This run uses the IHP SG13G2 PDK with a modified .lib file. The gates' delay, capacitance and power values were changed, so the results differ from those of the original IHP SG13G2. The other PDK files (.lef, .gds, wire RC) are unchanged.

**src/rtl/accum_quant.sv**
```systemverilog
// Accumulates CHUNKS partial sums per vector (bias on the first chunk),
// then rounds, shifts and saturates the total into a one-deep output.
// Ports:
//   clk, rst                 clock, synchronous active-high reset
//   in_valid/in_ready        partial-sum handshake carrying dp and bias
//   out_valid/out_ready      result handshake carrying out_data, out_sat
// Build option: define ACCUM_QUANT_RELU_EN to zero negative results
// before saturation.
`ifndef DATA_WIDTH
`define DATA_WIDTH 8
`endif
`ifndef ACC_WIDTH
`define ACC_WIDTH 32
`endif

module accum_quant #(
  parameter int CHUNKS     = 4,
  parameter int SHIFT      = 4,
  parameter int DATA_WIDTH = `DATA_WIDTH,
  parameter int ACC_WIDTH  = `ACC_WIDTH
) (
  input  logic                         clk,
  input  logic                         rst,
  input  logic                         in_valid,
  output logic                         in_ready,
  input  logic signed [ACC_WIDTH-1:0]  dp,
  input  logic signed [ACC_WIDTH-1:0]  bias,
  output logic                         out_valid,
  input  logic                         out_ready,
  output logic signed [DATA_WIDTH-1:0] out_data,
  output logic                         out_sat
);

  localparam int AW = ACC_WIDTH;
  localparam int DW = DATA_WIDTH;
  localparam int CW = (CHUNKS > 1) ? $clog2(CHUNKS) : 1;
  localparam logic [CW-1:0] LAST = CW'(CHUNKS - 1);

  // Half of one output LSB; zero when SHIFT is 0.
  localparam logic [AW:0] RND = ((AW+1)'(1) << SHIFT) >> 1;

  localparam logic signed [AW:0] MAXV =
    {{(AW-DW+2){1'b0}}, {(DW-1){1'b1}}};
  localparam logic signed [AW:0] MINV =
    {{(AW-DW+2){1'b1}}, {(DW-1){1'b0}}};

  logic [CW-1:0]        cnt_q, cnt_d;
  logic signed [AW-1:0] acc_q, acc_d;
  logic                 out_valid_q, out_valid_d;
  logic signed [DW-1:0] out_data_q, out_data_d;
  logic                 out_sat_q, out_sat_d;

  logic                 accept;
  logic                 last;
  logic signed [AW-1:0] base;
  logic signed [AW-1:0] sum;
  logic signed [AW:0]   pre;
  logic signed [AW:0]   r;
  logic signed [AW:0]   rr;
  logic signed [DW-1:0] q_data;
  logic                 q_sat;

  assign in_ready  = !out_valid_q || out_ready;
  assign out_valid = out_valid_q;
  assign out_data  = out_data_q;
  assign out_sat   = out_sat_q;

  always_comb begin
    accept = in_valid && in_ready;
    last   = (cnt_q == LAST);
    base   = (cnt_q == '0) ? bias : acc_q;
    sum    = base + dp;

    // One extra bit so the rounding add cannot overflow.
    pre = {sum[AW-1], sum} + RND;
    r   = pre >>> SHIFT;

`ifdef ACCUM_QUANT_RELU_EN
    rr = r[AW] ? '0 : r;
`else
    rr = r;
`endif

    q_sat  = 1'b0;
    q_data = rr[DW-1:0];
    if (rr > MAXV) begin
      q_data = MAXV[DW-1:0];
      q_sat  = 1'b1;
    end else if (rr < MINV) begin
      q_data = MINV[DW-1:0];
      q_sat  = 1'b1;
    end

    cnt_d       = cnt_q;
    acc_d       = acc_q;
    out_valid_d = out_valid_q;
    out_data_d  = out_data_q;
    out_sat_d   = out_sat_q;

    if (out_valid_q && out_ready) begin
      out_valid_d = 1'b0;
    end

    if (accept) begin
      acc_d = sum;
      cnt_d = last ? '0 : cnt_q + 1'b1;
      if (last) begin
        out_valid_d = 1'b1;
        out_data_d  = q_data;
        out_sat_d   = q_sat;
      end
    end
  end

  always_ff @(posedge clk) begin
    if (rst) begin
      cnt_q       <= '0;
      acc_q       <= '0;
      out_valid_q <= 1'b0;
      out_data_q  <= '0;
      out_sat_q   <= 1'b0;
    end else begin
      cnt_q       <= cnt_d;
      acc_q       <= acc_d;
      out_valid_q <= out_valid_d;
      out_data_q  <= out_data_d;
      out_sat_q   <= out_sat_d;
    end
  end

endmodule

```
**config.mk**
```make
export PLATFORM = ihp-sg13g2
export DESIGN_NAME = accum_quant
export DESIGN_NICKNAME = d
export VERILOG_FILES = /design/src/rtl/accum_quant.sv
export SDC_FILE = /design/constraint.sdc
export NUM_CORES = 1
export LEC_CHECK = 0
export ABC_AREA = 0
export BUFFER_PORTS_ARGS = -buffer_cell sg13g2_buf_4
export CAP_MARGIN = 20
export CELL_PAD_IN_SITES_DETAIL_PLACEMENT = 0
export CELL_PAD_IN_SITES_GLOBAL_PLACEMENT = 1
export CORE_ASPECT_RATIO = 1.75
export CORE_UTILIZATION = 35
export DETAILED_ROUTE_END_ITERATION = 16
export HOLD_SLACK_MARGIN = 0.06
export LIB_FILES = /design/modified/sg13g2_stdcell_typ_1p20V_25C.lib
export PLACE_DENSITY = 0.73
export SYNTH_ARGS = -nofsm -noshare
export SYNTH_HDL_FRONTEND = slang
export SYNTH_SLANG_ARGS = --single-unit
```
**constraint.sdc**
```tcl
create_clock -name clk -period 4.59 [get_ports clk]
set_input_delay 0.6885 -clock clk [delete_from_list [all_inputs] [get_ports clk]]
set_output_delay 0.6885 -clock clk [all_outputs]
set_load 0.05 [all_outputs]
```
**ihp-sg13g2_excerpts/config.mk**
```make
# Excerpt of ihp-sg13g2/config.mk
# A value set with ?= is a default, which the design's own settings replace.
export DONT_USE_CELLS += \
sg13g2_lgcp_1 \
sg13g2_sighold \
sg13g2_slgcp_1 \
sg13g2_dfrbp_2
export CORE_MARGIN ?= 17.5
export PLACE_DENSITY ?= 0.65
export MIN_ROUTING_LAYER    ?= Metal2
export MAX_ROUTING_LAYER    ?= Metal5
```
**ihp-sg13g2_excerpts/tech.lef**
```lef
# Excerpt of ihp-sg13g2/lef/sg13g2_tech.lef
LAYER Metal2
  TYPE ROUTING ;
  DIRECTION VERTICAL ;
  PITCH 0.48 ;
  WIDTH 0.20 ;
END Metal2
LAYER Metal3
  TYPE ROUTING ;
  DIRECTION HORIZONTAL ;
  PITCH 0.42 ;
  WIDTH 0.20 ;
END Metal3
LAYER Metal4
  TYPE ROUTING ;
  DIRECTION VERTICAL ;
  PITCH 0.48 ;
  WIDTH 0.20 ;
END Metal4
LAYER Metal5
  TYPE ROUTING ;
  DIRECTION HORIZONTAL ;
  PITCH 0.42 ;
  WIDTH 0.20 ;
END Metal5
# Excerpt of ihp-sg13g2/lef/sg13g2_stdcell.lef
SITE CoreSite
  CLASS CORE ;
  SIZE 0.48 BY 3.78 ;
END CoreSite
```
**ihp-sg13g2_excerpts/setRC.tcl**
```tcl
# Excerpt of ihp-sg13g2/setRC.tcl
# Resistance in kohm and capacitance in pF, per um of wire. Final timing uses extracted values instead.
set_layer_rc -layer Metal2 -resistance 2.53519E-03 -capacitance 1.69121E-04
set_layer_rc -layer Metal3 -resistance 1.54329E-03 -capacitance 1.82832E-04
set_layer_rc -layer Metal4 -resistance 6.31424E-04 -capacitance 1.66454E-04
set_layer_rc -layer Metal5 -resistance 6.84051E-04 -capacitance 8.57431E-05
set_wire_rc -signal -resistance 2.07259E-03 -capacitance 1.73072E-04
set_wire_rc -clock -resistance 2.48603E-03 -capacitance 1.44812E-04
```
**ihp-sg13g2_excerpts/modified/cells.lib**
```liberty
/* modified .lib: these are not the original PDK's values */
/* An excerpt, not the whole library; the values are the modified ones that the flow read. Cells:
   for some kinds of gate, the type with the most instances after synthesis of run 1. It also covers
   part of the worst setup path after synthesis of run 1. Some of that path's arcs have their delay
   table, with only the index points near the path's slews and loads. Where several tables fit an
   arc's edges, the slowest sets its delay; tables that set no delay on this path are left out. The
   other tables are samples, cut to their first index points. Everything else is left out. */
/* /design/modified/sg13g2_stdcell_typ_1p20V_25C.lib (modified) */
library (sg13g2_stdcell_typ_1p20V_25C) {
  delay_model : table_lookup;
  capacitive_load_unit (1,pf);
  leakage_power_unit : "1pW";
  time_unit : "1ns";
  voltage_unit : "1V";
  nom_voltage : 1.2;
  power_lut_template (POWER_7x7ds1) {
    variable_1 : input_transition_time;
    variable_2 : total_output_net_capacitance;
  }
  lu_table_template (TIMING_DELAY_7x7ds1) {
    variable_1 : input_net_transition;
    variable_2 : total_output_net_capacitance;
  }
  power_lut_template (passive_POWER_7x1ds1) {
    variable_1 : input_transition_time;
  }
  cell (sg13g2_a21oi_1) {
    area : 9.072;
    cell_leakage_power : 103.029;
    pin (Y) {
      direction : "output";
      function : "!((A1*A2)+B1)";
    }
    pin (A1) {
      direction : "input";
      capacitance : 0.00271253;
    }
    pin (A2) {
      direction : "input";
      capacitance : 0.00274454;
    }
    pin (B1) {
      direction : "input";
      capacitance : 0.00259046;
    }
  }
  cell (sg13g2_a221oi_1) {
    area : 14.5152;
    pin (Y) {
      direction : "output";
      function : "!((A1*A2)+(B1*B2)+C1)";
      timing () {
        related_pin : "B2";
        timing_sense : negative_unate;
        timing_type : combinational;
        when : "(A1 * !A2 * B1 * !C1)";
        cell_rise (TIMING_DELAY_7x7ds1) {
          index_1 ("0.0186, 0.0966, 0.174");
          index_2 ("0.001, 0.0234");
          values ( \
            "0.151344, 0.432729", \
            "0.192136, 0.476002", \
            "0.222059, 0.513721" \
          );
        }
      }
    }
    pin (A1) {
      direction : "input";
      capacitance : 0.0026699;
    }
    pin (A2) {
      direction : "input";
      capacitance : 0.00270222;
    }
    pin (B1) {
      direction : "input";
      capacitance : 0.00263208;
    }
    pin (B2) {
      direction : "input";
      capacitance : 0.00271853;
    }
    pin (C1) {
      direction : "input";
      capacitance : 0.00257031;
    }
  }
  cell (sg13g2_and2_1) {
    area : 9.072;
    cell_leakage_power : 118.345;
    pin (X) {
      direction : "output";
      function : "(A*B)";
      timing () {
        related_pin : "B";
        timing_sense : positive_unate;
        timing_type : combinational;
        cell_fall (TIMING_DELAY_7x7ds1) {
          index_1 ("0.0186, 0.0966");
          index_2 ("0.001, 0.0234");
          values ( \
            "0.108757, 0.208798", \
            "0.172338, 0.27438" \
          );
        }
      }
    }
    pin (A) {
      direction : "input";
      capacitance : 0.00190692;
    }
    pin (B) {
      direction : "input";
      capacitance : 0.00190209;
    }
  }
  cell (sg13g2_buf_1) {
    area : 7.2576;
    cell_leakage_power : 148.928;
    pin (X) {
      direction : "output";
      function : "A";
    }
    pin (A) {
      direction : "input";
      capacitance : 0.00205968;
    }
  }
  cell (sg13g2_buf_8) {
    area : 23.5872;
    pin (X) {
      direction : "output";
      function : "A";
      timing () {
        related_pin : "A";
        timing_sense : positive_unate;
        timing_type : combinational;
        cell_rise (TIMING_DELAY_7x7ds1) {
          index_1 ("0.0186, 0.0966");
          index_2 ("0.001, 0.1872");
          values ( \
            "0.0530769, 0.122275", \
            "0.0889946, 0.15931" \
          );
        }
      }
    }
    pin (A) {
      direction : "input";
      capacitance : 0.00779486;
    }
  }
  cell (sg13g2_dfrbpq_1) {
    area : 48.9888;
    cell_leakage_power : 444.149;
    pin (Q) {
      direction : "output";
      function : "IQ";
      timing () {
        related_pin : "CLK";
        timing_sense : non_unate;
        timing_type : rising_edge;
        cell_rise (TIMING_DELAY_7x7ds1) {
          index_1 ("0.0186, 0.0966, 0.174");
          index_2 ("0.001, 0.0234");
          values ( \
            "0.14537, 0.206047", \
            "0.180311, 0.241523", \
            "0.204183, 0.265283" \
          );
        }
      }
    }
    pin (CLK) {
      direction : "input";
      capacitance : 0.00213265;
      internal_power () {
        rise_power (passive_POWER_7x1ds1) {
          index_1 ("0.0186, 0.0966, 0.174");
          values ( \
            "0.0117096, 0.0113001, 0.0113281" \
          );
        }
      }
    }
    pin (D) {
      direction : "input";
      capacitance : 0.00109311;
    }
    pin (RESET_B) {
      direction : "input";
      capacitance : 0.00391673;
    }
    ff (IQ,IQN) {
      clear : "RESET_B'";
      clocked_on : "CLK";
      next_state : "D";
    }
  }
  cell (sg13g2_inv_1) {
    area : 5.4432;
    cell_leakage_power : 46.6224;
    pin (Y) {
      direction : "output";
      function : "!(A)";
      timing () {
        related_pin : "A";
        timing_sense : negative_unate;
        timing_type : combinational;
        cell_rise (TIMING_DELAY_7x7ds1) {
          index_1 ("0.0186, 0.0966, 0.174");
          index_2 ("0.001, 0.0234, 0.039");
          values ( \
            "0.0275567, 0.113762, 0.171704", \
            "0.0533768, 0.170688, 0.230938", \
            "0.0662755, 0.21578, 0.283058" \
          );
        }
      }
    }
    pin (A) {
      direction : "input";
      capacitance : 0.00215059;
    }
  }
  cell (sg13g2_mux2_1) {
    area : 18.144;
    cell_leakage_power : 214.315;
    pin (X) {
      direction : "output";
      function : "(!S*A0)+(S*A1)";
      timing () {
        related_pin : "A0";
        timing_sense : positive_unate;
        timing_type : combinational;
        cell_fall (TIMING_DELAY_7x7ds1) {
          index_1 ("0.0186, 0.0966");
          index_2 ("0.001, 0.0234, 0.039");
          values ( \
            "0.147722, 0.260856, 0.317821", \
            "0.19575, 0.310542, 0.367791" \
          );
        }
      }
      internal_power () {
        related_pin : "S";
        rise_power (POWER_7x7ds1) {
          index_1 ("0.0186, 0.0966");
          index_2 ("0.001, 0.0234");
          values ( \
            "0.00971214, 0.0101194", \
            "0.00961441, 0.010001" \
          );
        }
      }
    }
    pin (A0) {
      direction : "input";
      capacitance : 0.00269713;
    }
    pin (A1) {
      direction : "input";
      capacitance : 0.00279807;
    }
    pin (S) {
      direction : "input";
      capacitance : 0.0048988;
    }
  }
  cell (sg13g2_nand2_1) {
    area : 7.2576;
    cell_leakage_power : 83.683;
    pin (Y) {
      direction : "output";
      function : "!(A*B)";
    }
    pin (A) {
      direction : "input";
      capacitance : 0.00314566;
    }
    pin (B) {
      direction : "input";
      capacitance : 0.00324615;
    }
  }
  cell (sg13g2_nand4_1) {
    area : 10.8864;
    pin (Y) {
      direction : "output";
      function : "!(A*B*C*D)";
      timing () {
        related_pin : "C";
        timing_sense : negative_unate;
        timing_type : combinational;
        cell_fall (TIMING_DELAY_7x7ds1) {
          index_1 ("0.0966, 0.174");
          index_2 ("0.001, 0.0234, 0.039");
          values ( \
            "0.11113, 0.304328, 0.434628", \
            "0.130129, 0.33196, 0.462995" \
          );
        }
      }
    }
    pin (A) {
      direction : "input";
      capacitance : 0.00312942;
    }
    pin (B) {
      direction : "input";
      capacitance : 0.00328127;
    }
    pin (C) {
      direction : "input";
      capacitance : 0.00330169;
    }
    pin (D) {
      direction : "input";
      capacitance : 0.00326928;
    }
  }
  cell (sg13g2_nor2_1) {
    area : 7.2576;
    cell_leakage_power : 101.996;
    pin (Y) {
      direction : "output";
      function : "!(A+B)";
      internal_power () {
        related_pin : "B";
        rise_power (POWER_7x7ds1) {
          index_1 ("0.0186, 0.0966, 0.174");
          index_2 ("0.001, 0.0234, 0.039");
          values ( \
            "0.00311319, 0.00369548, 0.00369898", \
            "0.00299693, 0.00334247, 0.00339197", \
            "0.00321169, 0.00331164, 0.00333818" \
          );
        }
      }
    }
    pin (A) {
      direction : "input";
      capacitance : 0.00252376;
    }
    pin (B) {
      direction : "input";
      capacitance : 0.00242282;
    }
  }
  cell (sg13g2_nor4_2) {
    area : 21.7728;
    pin (Y) {
      direction : "output";
      function : "!(A+B+C+D)";
      timing () {
        related_pin : "C";
        timing_sense : negative_unate;
        timing_type : combinational;
        cell_rise (TIMING_DELAY_7x7ds1) {
          index_1 ("0.0966, 0.174");
          index_2 ("0.001, 0.0468, 0.078");
          values ( \
            "0.14626, 0.498639, 0.733589", \
            "0.166472, 0.529485, 0.764738" \
          );
        }
      }
    }
    pin (A) {
      direction : "input";
      capacitance : 0.00477987;
    }
    pin (B) {
      direction : "input";
      capacitance : 0.00474524;
    }
    pin (C) {
      direction : "input";
      capacitance : 0.00470781;
    }
    pin (D) {
      direction : "input";
      capacitance : 0.0045932;
    }
  }
  cell (sg13g2_o21ai_1) {
    area : 9.072;
    cell_leakage_power : 96.2464;
    pin (Y) {
      direction : "output";
      function : "!((A1+A2)*B1)";
      timing () {
        related_pin : "A2";
        timing_sense : negative_unate;
        timing_type : combinational;
        cell_fall (TIMING_DELAY_7x7ds1) {
          index_1 ("0.0186, 0.0966, 0.174");
          index_2 ("0.001, 0.0234");
          values ( \
            "0.0672413, 0.228581", \
            "0.106987, 0.288547", \
            "0.128714, 0.337985" \
          );
        }
      }
    }
    pin (A1) {
      direction : "input";
      capacitance : 0.00343898;
    }
    pin (A2) {
      direction : "input";
      capacitance : 0.00340741;
    }
    pin (B1) {
      direction : "input";
      capacitance : 0.00327382;
    }
  }
  cell (sg13g2_or3_1) {
    area : 12.7008;
    cell_leakage_power : 135.335;
    pin (X) {
      direction : "output";
      function : "(A+B+C)";
      timing () {
        related_pin : "A";
        timing_sense : positive_unate;
        timing_type : combinational;
        cell_rise (TIMING_DELAY_7x7ds1) {
          index_1 ("0.174, 0.3294");
          index_2 ("0.001, 0.0234");
          values ( \
            "0.173211, 0.263076", \
            "0.22626, 0.319468" \
          );
        }
      }
    }
    pin (A) {
      direction : "input";
      capacitance : 0.00215321;
    }
    pin (B) {
      direction : "input";
      capacitance : 0.00209793;
    }
    pin (C) {
      direction : "input";
      capacitance : 0.00199456;
    }
  }
  cell (sg13g2_tiehi) {
    area : 7.2576;
    cell_leakage_power : 51.6788;
    pin (L_HI) {
      direction : "output";
      function : "1";
    }
  }
  cell (sg13g2_xnor2_1) {
    area : 14.5152;
    cell_leakage_power : 186.976;
    pin (Y) {
      direction : "output";
      function : "!(A^B)";
    }
    pin (A) {
      direction : "input";
      capacitance : 0.00477852;
    }
    pin (B) {
      direction : "input";
      capacitance : 0.00432506;
    }
  }
  cell (sg13g2_xor2_1) {
    area : 14.5152;
    pin (X) {
      direction : "output";
      function : "(A^B)";
      timing () {
        related_pin : "B";
        timing_sense : positive_unate;
        timing_type : combinational;
        when : "!A";
        cell_rise (TIMING_DELAY_7x7ds1) {
          index_1 ("0.174, 0.3294, 0.6408");
          index_2 ("0.001, 0.0234, 0.039");
          values ( \
            "0.225618, 0.457021, 0.615634", \
            "0.28126, 0.513231, 0.672223", \
            "0.359544, 0.596101, 0.755723" \
          );
        }
      }
    }
    pin (A) {
      direction : "input";
      capacitance : 0.00488348;
    }
    pin (B) {
      direction : "input";
      capacitance : 0.00436527;
    }
  }
}
```
(results with the modified .lib)
* Cells and area after synthesis of run 1, for the excerpt's cell types
** Instances and area
- nor2_1 :: count 103, area of all instances 747.5 um2
- nand2_1 :: count 73, area of all instances 529.8 um2
- a21oi_1 :: count 58, area of all instances 526.2 um2
- o21ai_1 :: count 58, area of all instances 526.2 um2
- buf_1 :: count 52, area of all instances 377.4 um2
- dfrbpq_1 :: count 44, area of all instances 2155.5 um2
- mux2_1 :: count 42, area of all instances 762.0 um2
- and2_1 :: count 32, area of all instances 290.3 um2
- xnor2_1 :: count 29, area of all instances 420.9 um2
- xor2_1 :: count 25, area of all instances 362.9 um2
- inv_1 :: count 22, area of all instances 119.8 um2
- a221oi_1 :: count 19, area of all instances 275.8 um2
- or3_1 :: count 10, area of all instances 127.0 um2
- nand4_1 :: count 9, area of all instances 98.0 um2
- buf_8 :: count 4, area of all instances 94.3 um2
- nor4_2 :: count 3, area of all instances 65.3 um2
- tiehi :: count 1, area of all instances 7.3 um2
- other types (20) :: count 203, area of all instances 2238.5 um2
- all cells :: count 787, area of all instances 9724.7 um2

* Cell delays on the worst setup path before layout of run 1
No wires, ideal clock.
** Start of the path
- Kind :: input -> register
- Input arrival :: 0.6885 ns
** Arc by arc
- and2_1 :: pins B -> X, edges fall -> fall, slew at the input 0.0000 ns, fanout 1, output load 0.0027 pF, cell delay 0.1010 ns, arrival at the output 0.7895 ns
- mux2_1 :: pins A0 -> X, edges fall -> fall, slew at the input 0.0348 ns, fanout 2, output load 0.0053 pF, cell delay 0.1797 ns, arrival at the output 0.9692 ns
- a221oi_1 :: pins B1 -> Y, edges fall -> rise, slew at the input 0.0641 ns, fanout 2, output load 0.0069 pF, cell delay 0.2316 ns, arrival at the output 1.2007 ns
- or3_1 :: pins A -> X, edges rise -> rise, slew at the input 0.2203 ns, fanout 1, output load 0.0079 pF, cell delay 0.2171 ns, arrival at the output 1.4178 ns
- buf_8 :: pins A -> X, edges rise -> rise, slew at the input 0.0638 ns, fanout 6, output load 0.0184 pF, cell delay 0.0804 ns, arrival at the output 1.4982 ns
- o21ai_1 :: pins A2 -> Y, edges rise -> fall, slew at the input 0.0236 ns, fanout 4, output load 0.0135 pF, cell delay 0.1605 ns, arrival at the output 1.6587 ns
- a221oi_1 :: pins B2 -> Y, edges fall -> rise, slew at the input 0.1696 ns, fanout 3, output load 0.0168 pF, cell delay 0.4264 ns, arrival at the output 2.0851 ns
- nand2_2 :: pins B -> Y, edges rise -> fall, slew at the input 0.3963 ns, fanout 4, output load 0.0099 pF, cell delay 0.1344 ns, arrival at the output 2.2195 ns
- a221oi_1 :: pins A1 -> Y, edges fall -> rise, slew at the input 0.0903 ns, fanout 1, output load 0.0044 pF, cell delay 0.2311 ns, arrival at the output 2.4506 ns
- xor2_1 :: pins B -> X, edges rise -> rise, slew at the input 0.1786 ns, fanout 3, output load 0.0094 pF, cell delay 0.3142 ns, arrival at the output 2.7648 ns
- o21ai_1 :: pins B1 -> Y, edges rise -> fall, slew at the input 0.2048 ns, fanout 1, output load 0.0047 pF, cell delay 0.1519 ns, arrival at the output 2.9166 ns
- nor4_2 :: pins C -> Y, edges fall -> rise, slew at the input 0.1201 ns, fanout 1, output load 0.0034 pF, cell delay 0.1712 ns, arrival at the output 3.0878 ns
- nand4_1 :: pins C -> Y, edges rise -> fall, slew at the input 0.1273 ns, fanout 1, output load 0.0032 pF, cell delay 0.1381 ns, arrival at the output 3.2260 ns
- o21ai_1 :: pins A2 -> Y, edges fall -> rise, slew at the input 0.0868 ns, fanout 1, output load 0.0035 pF, cell delay 0.1753 ns, arrival at the output 3.4012 ns
- buf_4 :: pins A -> X, edges rise -> rise, slew at the input 0.1380 ns, fanout 8, output load 0.0415 pF, cell delay 0.1544 ns, arrival at the output 3.5556 ns
- a21oi_2 :: pins A1 -> Y, edges rise -> fall, slew at the input 0.0584 ns, fanout 1, output load 0.0011 pF, cell delay 0.0711 ns, arrival at the output 3.6267 ns
** At the end point
- Data arrival time :: 3.6267 ns
- Data required time :: 4.4642 ns
- Path slack :: 0.8375 ns

(results with the modified .lib)
==> impl_metrics.env, run 1 <==
export IMPL_leakagePower_nw=933
export IMPL_yosysSeqAreaShare_pct=22.2
export IMPL_rr_worst_depth=17
export IMPL_setup_viol=0
export IMPL_max_slew_margin_pct=81.7
export IMPL_post_dp_cell_area_um2=11000
export IMPL_holdWs_ns=0.304
export IMPL_final_setup_skew_ns=0.00329
export IMPL_clkTransAtPathRegs_ns=0.03
export IMPL_cp_start_kind="flop"
export IMPL_die_y_um=256
export IMPL_coreArea_um2=27000
export IMPL_clock_sinks=44
export IMPL_tightest_slew_ns=0.460
export IMPL_wl_metal2_um=14200
export IMPL_antenna_cells=0
export IMPL_ir_drop_mv=1.91
export IMPL_slew_violations=0
export IMPL_path_max_fanout=8
export IMPL_powerDensity_nw_per_um2=155
export IMPL_globalRouteOverflowTotal=0
export IMPL_cp_end_kind="flop"
export IMPL_dr_pass1_iters=4
export IMPL_io_pins=79
export IMPL_layout_drive_gt1_share_pct=12.1
export IMPL_routed_wirelength_um=24200
export IMPL_cts_tree="built"
export IMPL_grt_first_pass_wirelength_um=36800
export IMPL_route_metal3_wl_um=9220
export IMPL_placementRows=57
export IMPL_area_growth_synth_to_final_pct=15.4
export IMPL_fmax_ghz=0.231
export IMPL_drtIter0Drc=344
export IMPL_nWellTaps=0
export IMPL_avgSynthCellArea_um2=12.4
export IMPL_cts_buffers=9
export IMPL_drv_fanout=0
export IMPL_finalHoldViolCount=0
export IMPL_wire_per_inst_um=26.4
export IMPL_h_tree_depth=3
export IMPL_yosysWarnings=1
export IMPL_hold_class="reg -> reg"
export IMPL_grt_pass1_vias=5464
export IMPL_critical_path_required_ns=4.63
export IMPL_die_area_um2=41100
export IMPL_drt_vias_per_instance=6.26
export IMPL_utilization_pct=41.6
export IMPL_clk_latency_ns=0.16
export IMPL_wl_metal4_um=716
export IMPL_track_usage_pct=7.85
export IMPL_ys_types=37
export IMPL_drc=0
export IMPL_outcome="finished clean"
export IMPL_total_power_mw=1.74
export IMPL_num_vias=5720
export IMPL_arrival_ns=4.37
export IMPL_ys_ff_latch=44
export IMPL_maxCapViolations=0
export IMPL_finalCritPeriodShare_pct=94.2
export IMPL_ant_nets=0
export IMPL_syn_inst=787
export IMPL_holdPathStages=2
export IMPL_syn_cell_area_um2=9730
export IMPL_stdcell_area_um2=11200
export IMPL_worst_setup_path_type="reg -> reg"
export IMPL_layout_min_cycle_time_ns=4.33
export IMPL_portBuffers=78
export IMPL_cts_resized=0
export IMPL_clockBufferDepth=2
export IMPL_fin_tns_setup_ns=0
export IMPL_root_buffer="buf_8"
export IMPL_rsz0062_at_grt="no"
export IMPL_initial_core_util_pct=36.0
export IMPL_die_w_um=161
export IMPL_hpwlAfterDp_um=20300
export IMPL_nets=980
export IMPL_gp_congestion=0.485
export IMPL_grt_max_degree=9
export IMPL_synthFlopType="dfrbpq_1"
export IMPL_antenna_found_initial=0
layout make-up:
| type | count | area, um^2 |
|---|---|---|
| clock buffer | 9 | 212 |
| tie | 44 | 319 |
| clock inverter | 4 | 21.8 |
| fill | 1810 | 15800 |
| inverter | 22 | 120 |
| sequential | 44 | 2160 |
| multi-input combinational | 650 | 6790 |
| timing repair buffer | 141 | 1610 |
power breakdown:
group	internal (mW)	switching, mW	total, mW
Clock	0.184	0.101	0.285
Sequential	0.612	0.0177	0.629
Combinational	0.422	0.404	0.826
Total	1.22	0.523	1.74
metal layers:
layer	GRT usage (%)	up-vias	share of wire, %
Metal1	-	2987	-
Metal3	10.5	122	38
Metal2	22.3	2611	59
Metal4	0	0	3.0
Metal5	0	-	0
cells by family (layout without fill, tap and decap cells):
logic type             after synthesis  in the layout  synth area share (%)
AND/OR/NAND/NOR                    378            378                  34.8
flip-flops                          44             44                  22.2
other                                1             44                0.0746
multiplexers                        43             43                  8.04
XOR/XNOR                            54             54                  8.06
buffers and inverters               92            176                  7.99
AO/OA/AOI/OAI                      175            175                  18.8
metrics by stage:
stage,cells,worst slack [ns]
3_5_place_dp,898,0.246
3_3_place_gp,898,0.289
2_1_floorplan,830,0.838
6_report,914,0.265
4_1_cts,911,0.272
5_1_grt,914,0.00906
cell usage in the layout, fill, tap and decap left out, drive strengths merged, types with 19 or more instances in the layout:
cell type	n
inv	26
nand2	75
nor2	104
xnor2	29
nor4	23
dfrbpq	44
tiehi	44
and2	32
o21ai	58
a21oi	69
mux2	43
nand3	24
nor3	38
buf	150
xor2	25
a221oi	19
timing repair:
| action | in CTS | in global routing |
|---|---|---|
| setup buffers | 0 | 3 |
| hold buffers | 0 | 0 |
| setup endpoints to repair | 0 | 8 |
final timing paths:
check	endpoint	start	slack [ns]
worst max-delay path	out_data[4]	cnt_q[0]	0.26
worst min register to register	acc_q[11]	acc_q[11]	0.30
worst min-delay path	acc_q[11]	acc_q[11]	0.30
worst max register to register	out_data[4]	cnt_q[0]	0.26
flip-flops by register name (all words and copies together) (netlist names):
register	cells
out_valid	1
out_data	8
cnt_q	2
out_sat	1
acc_q	32
worst max-delay path, cell delays in order (launching register included):
cell and delay [ns]:
dfrbpq_1 0.17, nor2_2 0.28, buf_1 0.27, mux2_1 0.38, xor2_1 0.32, nand2_1 0.12
nor3_1 0.28, a21oi_2 0.22, buf_1 0.16, a21oi_1 0.25, xor2_1 0.40, nand4_1 0.20
nor4_1 0.24, nand4_1 0.20, o21ai_1 0.25, buf_1 0.20, nand3b_1 0.13, a21oi_2 0.12
synthesized netlist by cell type (3+ instances only):
cell type | count | share of area [%]
and3_1 | 11 | 1.4
nand2_1 | 73 | 5.4
nand2b_1 | 15 | 1.4
o21ai_1 | 58 | 5.4
nor2_1 | 103 | 7.7
a22oi_1 | 13 | 1.5
or3_1 | 10 | 1.3
and2_1 | 32 | 3.0
nor3_1 | 35 | 3.3
xor2_1 | 25 | 3.7
buf_1 | 52 | 3.9
a21o_1 | 16 | 2.1
or4_1 | 5 | 0.75
dfrbpq_1 | 44 | 22
nand3_1 | 24 | 2.2
xnor2_1 | 29 | 4.3
buf_4 | 4 | 0.60
and4_1 | 5 | 0.75
nor4_1 | 20 | 2.2
or2_1 | 10 | 0.93
nor3_2 | 3 | 0.50
a21oi_1 | 58 | 5.4
nand4_1 | 9 | 1.0
nor2b_1 | 9 | 0.84
mux2_1 | 42 | 7.8
nand3b_1 | 8 | 1.0
inv_1 | 22 | 1.2
a21oi_2 | 11 | 1.6
buf_8 | 4 | 0.97
buf_2 | 9 | 0.84
nor4_2 | 3 | 0.67
a221oi_1 | 19 | 2.8
Note: power is estimated with default switching activity, not from simulation.
==> inputs of run 2 (changes only) <==
--- a/config.mk
+++ b/config.mk
@@ -10,7 +10,6 @@
 export CAP_MARGIN = 20
 export CELL_PAD_IN_SITES_DETAIL_PLACEMENT = 0
 export CELL_PAD_IN_SITES_GLOBAL_PLACEMENT = 1
-export CORE_ASPECT_RATIO = 1.75
 export CORE_UTILIZATION = 35
 export DETAILED_ROUTE_END_ITERATION = 16
 export HOLD_SLACK_MARGIN = 0.06
(results with the modified .lib)
==> impl_metrics.env, run 2 (synthesized netlist as in run 1, its figures left out) <==
export IMPL_globalRouteOverflowTotal=0
export IMPL_fin_tns_setup_ns=0
export IMPL_drt_vias_per_instance=6.13
export IMPL_arrival_ns=4.23
export IMPL_nWellTaps=0
export IMPL_h_tree_depth=3
export IMPL_cpPeakStageDelay_ns=0.41
export IMPL_track_usage_pct=7.48
export IMPL_antenna_cells=0
export IMPL_portBuffers=78
export IMPL_cp_start_kind="flop"
export IMPL_finalHoldViolCount=0
export IMPL_slew_violations=0
export IMPL_post_dp_cell_area_um2=11000
export IMPL_area_growth_synth_to_final_pct=15.6
export IMPL_n_fill_cell=1765
export IMPL_wl_metal2_um=11900
export IMPL_largest_reg_flops=32
export IMPL_rsz0062_at_grt="no"
export IMPL_clk_latency_ns=0.16
export IMPL_leakagePower_nw=942
export IMPL_holdWs_ns=0.301
export IMPL_maxCapViolations=0
export IMPL_final_setup_skew_ns=0.00413
export IMPL_critical_path_required_ns=4.63
export IMPL_hold_class="reg -> reg"
export IMPL_grt_pass1_vias=5861
export IMPL_cts_buffers=9
export IMPL_coreArea_um2=27000
export IMPL_nets=981
export IMPL_routed_wirelength_um=22800
export IMPL_powerDensity_nw_per_um2=153
export IMPL_placementRows=43
export IMPL_final_cell_mix="nor2_1 (103), buf_4 (78), nand2_1 (73)"
export IMPL_root_buffer="buf_8"
export IMPL_cts_hold_buf=0
export IMPL_gp_congestion=0.496
export IMPL_ir_drop_mv=3.40
export IMPL_critPathBufInv=4
export IMPL_cp_common_cell="o21ai_1"
export IMPL_worst_setup_path_type="reg -> reg"
export IMPL_clkTransAtPathRegs_ns=0.03
export IMPL_wire_per_inst_um=24.9
export IMPL_num_vias=5607
export IMPL_clock_sinks=44
export IMPL_die_y_um=202
export IMPL_dpl_worst_slack_ns=0.180
export IMPL_outcome="finished clean"
export IMPL_layout_drive_gt1_share_pct=12.9
export IMPL_grt_max_degree=9
export IMPL_dr_pass1_iters=4
export IMPL_antenna_found_initial=0
export IMPL_clockBufferDepth=2
export IMPL_utilization_pct=41.7
export IMPL_critPathSlowestCell="mux2_2"
export IMPL_route_metal3_wl_um=10600
export IMPL_dp_cells=898
export IMPL_final_common_cell="nor2_1"
export IMPL_layout_min_cycle_time_ns=4.19
export IMPL_initial_core_util_pct=36.0
export IMPL_finalCritPeriodShare_pct=91.2
export IMPL_stdcell_area_um2=11200
export IMPL_path_max_fanout=8
export IMPL_grt_first_pass_wirelength_um=36100
export IMPL_wl_metal4_um=341
export IMPL_io_pins=79
export IMPL_regMostFlops="acc_q"
export IMPL_drv_fanout=0
export IMPL_hpwlAfterDp_um=19000
export IMPL_drc=0
export IMPL_crit_chain="nor2_2 -> buf_2 -> buf_2 -> buf_1 -> mux2_2 -> o21ai_1 -> o21ai_1 -> a21o_1 -> o21ai_1 -> nor2b_2 -> a21oi_1 -> nor4_2 -> and3_1 -> nand4_1 -> o21ai_1 -> buf_1 -> nand3b_1 -> a21oi_2"
export IMPL_drtIter0Drc=262
export IMPL_fin_cells=915
export IMPL_die_w_um=202
export IMPL_setup_viol=0
export IMPL_die_area_um2=40700
export IMPL_ant_nets=0
export IMPL_cp_end_kind="flop"
export IMPL_fmax_ghz=0.239
export IMPL_tightest_slew_ns=0.436
export IMPL_reg2reg_slack_ns=0.40
export IMPL_critPathTopFamily="compound AO/OA/AOI/OAI gates"
export IMPL_cts_tree="built"
export IMPL_max_slew_margin_pct=82.6
export IMPL_total_power_mw=1.73
export IMPL_setup_slack_ns=0.403
-- run 2: cell count changes in the layout (fill, tap and decap cells not counted), sizes merged --
cell | before | now
buf | 150 | 151
-- run 2: what timing repair did --
action | in CTS | in global routing
resized for setup | 0 | 6
endpoints found under the setup margin | 0 | 8
setup buffers | 0 | 4
-- run 2: area by class of cell --
type | instances | area (um^2) | area share [%]
clock buffer | 9 | 212 | 1.89
multi-input combinational | 650 | 6810 | 60.6
timing repair buffer | 142 | 1610 | 14.3
tie | 44 | 319 | 2.84
clock inverter | 4 | 21.8 | 0.194
inverter | 22 | 120 | 1.07
sequential | 44 | 2160 | 19.2
-- run 2: worst reg2reg max path, stage by stage, from the launching register on --
cell and delay (ns):
dfrbpq_1 0.17, nor2_2 0.17, buf_2 0.19, buf_2 0.16
buf_1 0.21, mux2_2 0.41, o21ai_1 0.27, o21ai_1 0.21
a21o_1 0.27, o21ai_1 0.14, nor2b_2 0.23, a21oi_1 0.12
nor4_2 0.29, and3_1 0.33, nand4_1 0.18, o21ai_1 0.24
buf_1 0.21, nand3b_1 0.16, a21oi_2 0.12
-- run 2: worst paths after layout --
| path | startpoint | end | cells after the start |
|---|---|---|---|
| setup / recovery | cnt_q[0] | out_data[4] | 18 |
| hold / removal | acc_q[5] | acc_q[5] | 2 |
| setup reg to reg | cnt_q[0] | out_data[4] | 18 |
| hold reg to reg | acc_q[5] | acc_q[5] | 2 |
-- run 2: report_power, final --
group	internal, mW	switching [mW]
Combinational	0.424	0.394
Sequential	0.612	0.0178
Clock	0.183	0.0931
Total	1.22	0.505
-- run 2: per-layer routing --
| layer | GRT usage [%] | up-vias | part of all wire [%] |
|---|---|---|---|
| Metal1 | - | 2981 | - |
| Metal2 | 17.8 | 2557 | 52 |
| Metal3 | 12.6 | 69 | 46 |
| Metal4 | 0 | 0 | 1.5 |
| Metal5 | 0 | - | 0 |
